**src/rtl/lc3_mem_pkg.sv**
```systemverilog
`default_nettype none
// ============================================================================
// Module   : lc3_mem_pkg
// Brief    : Shared types and defaults for the LC-3 memory arbiter slice.
// Revision : 1.0 - initial release
// ============================================================================
package lc3_mem_pkg;

    localparam int c_DEF_ADDR_W = 16;
    localparam int c_DEF_DATA_W = 16;

    typedef enum logic {
        PORT_CPU = 1'b0,
        PORT_DMA = 1'b1
    } port_e;

    typedef enum logic [0:0] {
        ARB_IDLE   = 1'b0,
        ARB_ACCESS = 1'b1
    } arb_state_e;

    // Round-robin pick; on a tie the port that did not win last time goes first.
    function automatic port_e rr_pick(input logic cpu_bid, input logic dma_bid, input port_e last);
        port_e winner;
        if (cpu_bid && dma_bid)
            winner = (last == PORT_DMA) ? PORT_CPU : PORT_DMA;
        else if (cpu_bid)
            winner = PORT_CPU;
        else
            winner = PORT_DMA;
        return winner;
    endfunction

endpackage
`default_nettype wire

```
**src/rtl/lc3_mem_port_ctl.sv**
```systemverilog
`default_nettype none
// ============================================================================
// Module   : lc3_mem_port_ctl
// Brief    : One requester's done flag, re-arm/eligibility and read-data register.
// Revision : 1.0 - initial release
// ============================================================================
module lc3_mem_port_ctl #(
    parameter int DATA_W = 16
) (
    input  logic              clock,
    input  logic              reset,
    input  logic              req,
    input  logic              complete,
    input  logic              load_rdata,
    input  logic [DATA_W-1:0] rdata_in,
    output logic              done,
    output logic              bid,
    output logic [DATA_W-1:0] rdata
);

    logic              r_done;
    logic [DATA_W-1:0] r_rdata;

    // done stays up until the request is seen low, which blocks a re-grant
    // while the requester still holds its level request.
    always_ff @(posedge clock or posedge reset) begin
        if (reset) begin
            r_done  <= 1'b0;
            r_rdata <= '0;
        end else if (complete) begin
            r_done <= 1'b1;
            if (load_rdata)
                r_rdata <= rdata_in;
        end else if (r_done && !req) begin
            r_done <= 1'b0;
        end
    end

    assign done  = r_done;
    assign bid   = req & ~r_done;
    assign rdata = r_rdata;

endmodule
`default_nettype wire

```
**src/rtl/lc3_mem_arbiter.sv**
```systemverilog
`default_nettype none
// ============================================================================
// Module   : lc3_mem_arbiter
// Brief    : Round-robin arbiter sharing LC-3 main memory between CPU and DMA.
// Revision : 1.0 - initial release
// ============================================================================
module lc3_mem_arbiter
    import lc3_mem_pkg::*;
#(
    parameter int ADDR_W  = c_DEF_ADDR_W,
    parameter int DATA_W  = c_DEF_DATA_W,
    parameter int MEM_LAT = 2
) (
    input  logic              clock,
    input  logic              reset,
    input  logic              cpu_read,
    input  logic              cpu_write,
    input  logic [ADDR_W-1:0] cpu_addr,
    input  logic [DATA_W-1:0] cpu_wdata,
    output logic [DATA_W-1:0] cpu_rdata,
    output logic              cpu_done,
    input  logic              dma_req,
    input  logic              dma_we,
    input  logic [ADDR_W-1:0] dma_addr,
    input  logic [DATA_W-1:0] dma_wdata,
    output logic [DATA_W-1:0] dma_rdata,
    output logic              dma_done,
    output logic              mem_en,
    output logic              mem_we,
    output logic [ADDR_W-1:0] mem_addr,
    output logic [DATA_W-1:0] mem_wdata,
    input  logic [DATA_W-1:0] mem_rdata,
    output logic              busy,
    output logic              protocol_err
);

    localparam int         c_CNT_W     = $clog2(MEM_LAT + 1);
    localparam logic [0:0] c_ST_IDLE   = ARB_IDLE;
    localparam logic [0:0] c_ST_ACCESS = ARB_ACCESS;

    logic [0:0]         r_state;
    logic [c_CNT_W-1:0] r_cnt;
    port_e              r_last;
    port_e              r_owner;
    logic               r_mem_en;
    logic               r_mem_we;
    logic [ADDR_W-1:0]  r_mem_addr;
    logic [DATA_W-1:0]  r_mem_wdata;
    logic               r_perr;

    logic  w_cpu_req;
    logic  w_cpu_bid;
    logic  w_dma_bid;
    logic  w_finish;
    logic  w_cpu_complete;
    logic  w_dma_complete;
    port_e w_winner;

    assign w_cpu_req      = cpu_read | cpu_write;
    assign w_winner       = rr_pick(w_cpu_bid, w_dma_bid, r_last);
    assign w_finish       = (r_state == c_ST_ACCESS) && (r_cnt == '0);
    assign w_cpu_complete = w_finish && (r_owner == PORT_CPU);
    assign w_dma_complete = w_finish && (r_owner == PORT_DMA);

    lc3_mem_port_ctl #(
        .DATA_W (DATA_W)
    ) u_cpu_port (
        .clock      (clock),
        .reset      (reset),
        .req        (w_cpu_req),
        .complete   (w_cpu_complete),
        .load_rdata (~r_mem_we),
        .rdata_in   (mem_rdata),
        .done       (cpu_done),
        .bid        (w_cpu_bid),
        .rdata      (cpu_rdata)
    );

    lc3_mem_port_ctl #(
        .DATA_W (DATA_W)
    ) u_dma_port (
        .clock      (clock),
        .reset      (reset),
        .req        (dma_req),
        .complete   (w_dma_complete),
        .load_rdata (~r_mem_we),
        .rdata_in   (mem_rdata),
        .done       (dma_done),
        .bid        (w_dma_bid),
        .rdata      (dma_rdata)
    );

    always_ff @(posedge clock or posedge reset) begin
        if (reset) begin
            r_state     <= c_ST_IDLE;
            r_cnt       <= '0;
            r_last      <= PORT_DMA;
            r_owner     <= PORT_CPU;
            r_mem_en    <= 1'b0;
            r_mem_we    <= 1'b0;
            r_mem_addr  <= '0;
            r_mem_wdata <= '0;
            r_perr      <= 1'b0;
        end else begin
            if (cpu_read && cpu_write)
                r_perr <= 1'b1;

            if (r_state == c_ST_IDLE) begin
                if (w_cpu_bid || w_dma_bid) begin
                    r_owner  <= w_winner;
                    r_last   <= w_winner;
                    r_mem_en <= 1'b1;
                    r_cnt    <= c_CNT_W'(MEM_LAT - 1);
                    r_state  <= c_ST_ACCESS;
                    // Write takes precedence when the CPU raises both strobes.
                    if (w_winner == PORT_CPU) begin
                        r_mem_we    <= cpu_write;
                        r_mem_addr  <= cpu_addr;
                        r_mem_wdata <= cpu_wdata;
                    end else begin
                        r_mem_we    <= dma_we;
                        r_mem_addr  <= dma_addr;
                        r_mem_wdata <= dma_wdata;
                    end
                end
            end else begin
                if (r_cnt == '0) begin
                    r_mem_en <= 1'b0;
                    r_mem_we <= 1'b0;
                    r_state  <= c_ST_IDLE;
                end else begin
                    r_cnt <= r_cnt - c_CNT_W'(1);
                end
            end
        end
    end

    assign mem_en       = r_mem_en;
    assign mem_we       = r_mem_we;
    assign mem_addr     = r_mem_addr;
    assign mem_wdata    = r_mem_wdata;
    assign busy         = r_mem_en;
    assign protocol_err = r_perr;

endmodule
`default_nettype wire

```
**config.mk**
```make
export PLATFORM = asap7
export DESIGN_NAME = lc3_mem_arbiter
export DESIGN_NICKNAME = d
export VERILOG_FILES = /design/src/rtl/lc3_mem_pkg.sv /design/src/rtl/lc3_mem_port_ctl.sv /design/src/rtl/lc3_mem_arbiter.sv
export SDC_FILE = /design/constraint.sdc
export NUM_CORES = 1
export LEC_CHECK = 0
export BUFFER_PORTS_ARGS = -buffer_cell BUFx3_ASAP7_75t_R
export CAP_MARGIN = 20
export CORE_ASPECT_RATIO = 0.5
export CORE_MARGIN = 1
export CORE_UTILIZATION = 45
export CORNER = WC
export DETAILED_ROUTE_END_ITERATION = 16
export PLACE_DENSITY = 0.75
export REMOVE_ABC_BUFFERS = 1
export SETUP_SLACK_MARGIN = 20.0
export SYNTH_ARGS = -nofsm -noshare
export SYNTH_HDL_FRONTEND = slang
export SYNTH_SLANG_ARGS = --single-unit
```
**constraint.sdc**
```tcl
# times in ps, capacitances in fF
create_clock -name clock -period 460 [get_ports clock]
set_input_delay 46 -clock clock [delete_from_list [all_inputs] [get_ports clock]]
set_output_delay 46 -clock clock [all_outputs]
set_load 0.5 [all_outputs]
```
==> qor.csv <==
stage;metric;value;unit
cts;TritonCTS Buffers;9;
sta;Slew HR;40.3;%
worst_setup_path;number of buffers and inverters on the critical path;1;
power_and_ir_drop;Power Total;914;µW
routing;M2 wire length;518;µm
floorplan;Die Wd;18.5;µm
synthesis;cell area after synthesis;61.6;µm²
worst_setup_path;CP required;526;ps
floorplan;chip height;10.3;µm
cts;clock buffer depth;2;
synthesis;Yosys top cell by area;DFFASRHQNx1;
floorplan;total core area;133;µm²
routing;DR DRC count;0;
hold_path;worst hold path stage count;3;
worst_setup_path;crit path DAT;458;ps
placement;PortBufs;155;
floorplan;Rows;30;
job;Max Cap Viol;0;
worst_setup_path;r2r setup slk;68;ps
floorplan;Starting Density;46.2;%
grt;grt ovf;0;
final_layout;# fillers;701;
sta;Fin. Hold Viols;0;
synthesis;Synthesis Warnings;1;
placement;post-DP HPWL;1.09;mm
routing;Vias/cell;7.43;
synthesis;Avg Cell Area, Syn;0.147;µm²
routing;M4 wire len;181;µm
sta;fmax;2.55;GHz
final_layout;share of post-route cells with drive strength above 1;53.4;%
sta;final setup fails;0;
routing;drt first pass iters;4;
routing;vias after detailed routing;5344;
worst_setup_path;crit path capture type;flip-flop;
cts;total clock sinks;74;
worst_setup_path;cell family with the largest share of critical-path delay;flip-flops;
power_and_ir_drop;leakage;0.788;µW
sta;Fin Clk Skew;6.32;ps
grt;vias in the first global route;5007;
final_layout;P&R area growth vs syn;32.8;%
power_and_ir_drop;pwr/cell area;11200;mW/mm²
grt;pin count of the biggest net entering global routing;51;
worst_setup_path;critical path's slowest cell;DFFASRHQNx1;
sta;Tmin final;392;ps
power_and_ir_drop;Max IR drop VDD;0.00562;V
hold_path;type of the most critical hold path;input pin to flip-flop;
routing;highest metal used;M5;
synthesis;register area share after synthesis;45.6;%
sta;fin crit share;85.2;%
worst_setup_path;CP Launch Type;flip-flop;
synthesis;synthesized flop and latch total;74;
synthesis;most numerous cell in the Yosys netlist;DFFASRHQNx1;
synthesis;main area contributors after synthesis;DFFASRHQNx1 46%, OA21x2 11%, AO221x1 7.8%, OA22x2 7.8%, OA211x2 6.1%;
cts;Clock transition at path regs;39;ps
grt;All-Layer GR Usage;9.76;%
routing;post-DR wirelength/cell;2.16;µm
worst_setup_path;instance count on the critical path;3;
final_layout;Final nets;740;
synthesis;most used flip-flop cell after synthesis;DFFASRHQNx1;
cts;CTS tree;built;
synthesis;Synth top area share;45.6;%
final_layout;Finished Layout Cells;719;
floorplan;total die area;190;µm²
placement;placed cell count;681;
cts;H-tree Lvls;3;
sta;final slew viol count;0;
worst_setup_path;max incr delay on CP;137;ps
final_layout;ANT cells;0;
worst_setup_path;crit path kind;flip-flop to flip-flop;
synthesis;Synth top cells by count;74 x DFFASRHQNx1, 73 x INVx1, 68 x OA21x2;
synthesis;Post-synth ARST share;100;%
grt;global-route wire length before repair;2.43;mm
routing;Iter 0 DRT Violations;155;
cts;Post-CTS Setup Bufs;0;
synthesis;Synth Instances;420;
routing;M3 WL;751;µm
worst_setup_path;CP max FO;16;
cts;Clk Latency, worst-skew pair;94;ps
routing;Routed Antenna Nets;0;
status;outcome;completed;
worst_setup_path;CP Cell Sequence;INVx1 -> AND5x1 -> OA21x2;
sta;RSZ-0062 raised after global routing;false;
synthesis;Distinct cells, synth;22;
worst_setup_path;Worst R2R Path Depth;3;
placement;Final Wtd Congestion;0.552;
floorplan;Ports;156;
cts;clk root buf;BUFx4;
routing;Routed Wire Length;1.55;mm
sta;Worst Max-Slew Pin Slew;191;ps
cells by family (layout without fill, tap and decap cells):
kind of cell | Yosys count | in the layout | synth area share [%]
compound gates | 176 | 176 | 34.7
buf+inv | 123 | 289 | 11.2
flops | 74 | 74 | 45.6
simple gates | 46 | 46 | 8.41
other cells | 1 | 74 | 0.0710
layout by cell type, fill, tap and decap left out:
cell	instances
INVx1	71
BUFx2	39
NAND3x1	1
OAI21x1	1
OR5x1	32
INVx2	1
INVx6	1
AO221x1	33
CKINVDCx5p33	1
BUFx8	1
INVx3	2
BUFx3	159
AND4x1	1
INVx4	1
NOR2x1	3
AO21x1	3
INVx5	2
AND2x2	1
TIEHIx1	74
BUFx4	9
AOI21x1	5
AO22x1	1
OA21x2	68
OA22x2	33
DFFASRHQNx1	74
AND3x1	3
AND5x1	2
NAND2x1	2
BUFx6f	2
NOR3x1	1
OA211x2	32
metal layers:
layer	global-route usage, %	vias to the layer above
M1	-	1950
M2	21.1	2839
M3	18.9	434
M4	3.72	121
M5	4.27	0
M6	0	0
M7	0	-
state kept, by name, summed over array words and instances (netlist names):
name              flops
mem_we                1
r_last                1
mem_wdata            16
u_cpu_port.done       1
r_cnt                 2
u_dma_port.rdata     16
busy                  1
r_state               1
protocol_err          1
r_owner               1
u_cpu_port.rdata     16
u_dma_port.done       1
mem_addr             16
where the power goes:
part           switching (µW)  total [µW]  internal, µW
Combinational             232         518           285
Clock                    58.7        98.5          39.8
Sequential               28.4         297           269
Total                     319         914           593
final timing paths:
kind,from,endpoint
max,r_owner$_DFFE_PP0P_,u_dma_port.rdata[13]$_DFFE_PP0P_
min,dma_wdata[15],mem_wdata[15]$_DFFE_PP0P_
max reg2reg,r_owner$_DFFE_PP0P_,u_dma_port.rdata[13]$_DFFE_PP0P_
min reg2reg,busy$_DFFE_PP0P_,busy$_DFFE_PP0P_
max in group asynchronous,reset,mem_wdata[7]$_DFFE_PP0P_
min in group asynchronous,reset,u_cpu_port.rdata[8]$_DFFE_PP0P_
cell type report:
type                            count  area, µm²  share of cell area, %
Clock inverter                      6      0.802                  0.981
Inverter                           73       3.24                   3.96
Tie cell                           74       3.24                   3.96
Multi-Input combinational cell    222       26.6                   32.5
Clock buffer                       10       1.09                   1.34
Timing Repair Buffer              200       17.0                   20.8
Tap cell                           60       1.75                   2.14
Sequential cell                    74       28.1                   34.3
worst register-to-register path, stage delays in order (launching register included):
cell and delay (ps):
DFFASRHQNx1 137, INVx1 32, AND5x1 132, OA21x2 64
repair_timing:
action	CTS	global route
hold buffers	2	20
resized for setup	0	0
hold endpoints to repair	38	20
stage by stage:
step	utilization, %	hold slack (ps)	setup slack [ps]	cell area, µm²	setup TNS, ps
after floorplan	-	55.9	-263	61.0	-14885
after global placement	58.7	86.8	77.7	78.3	0
after detailed placement	58.7	86.4	73.5	78.3	0
after CTS	60.2	1.36	71.2	80.3	0
after global routing	61.3	0.114	55.6	81.8	0
final	61.3	4.15	67.9	81.8	0
No activity file was read; power rests on OpenSTA's default activity.
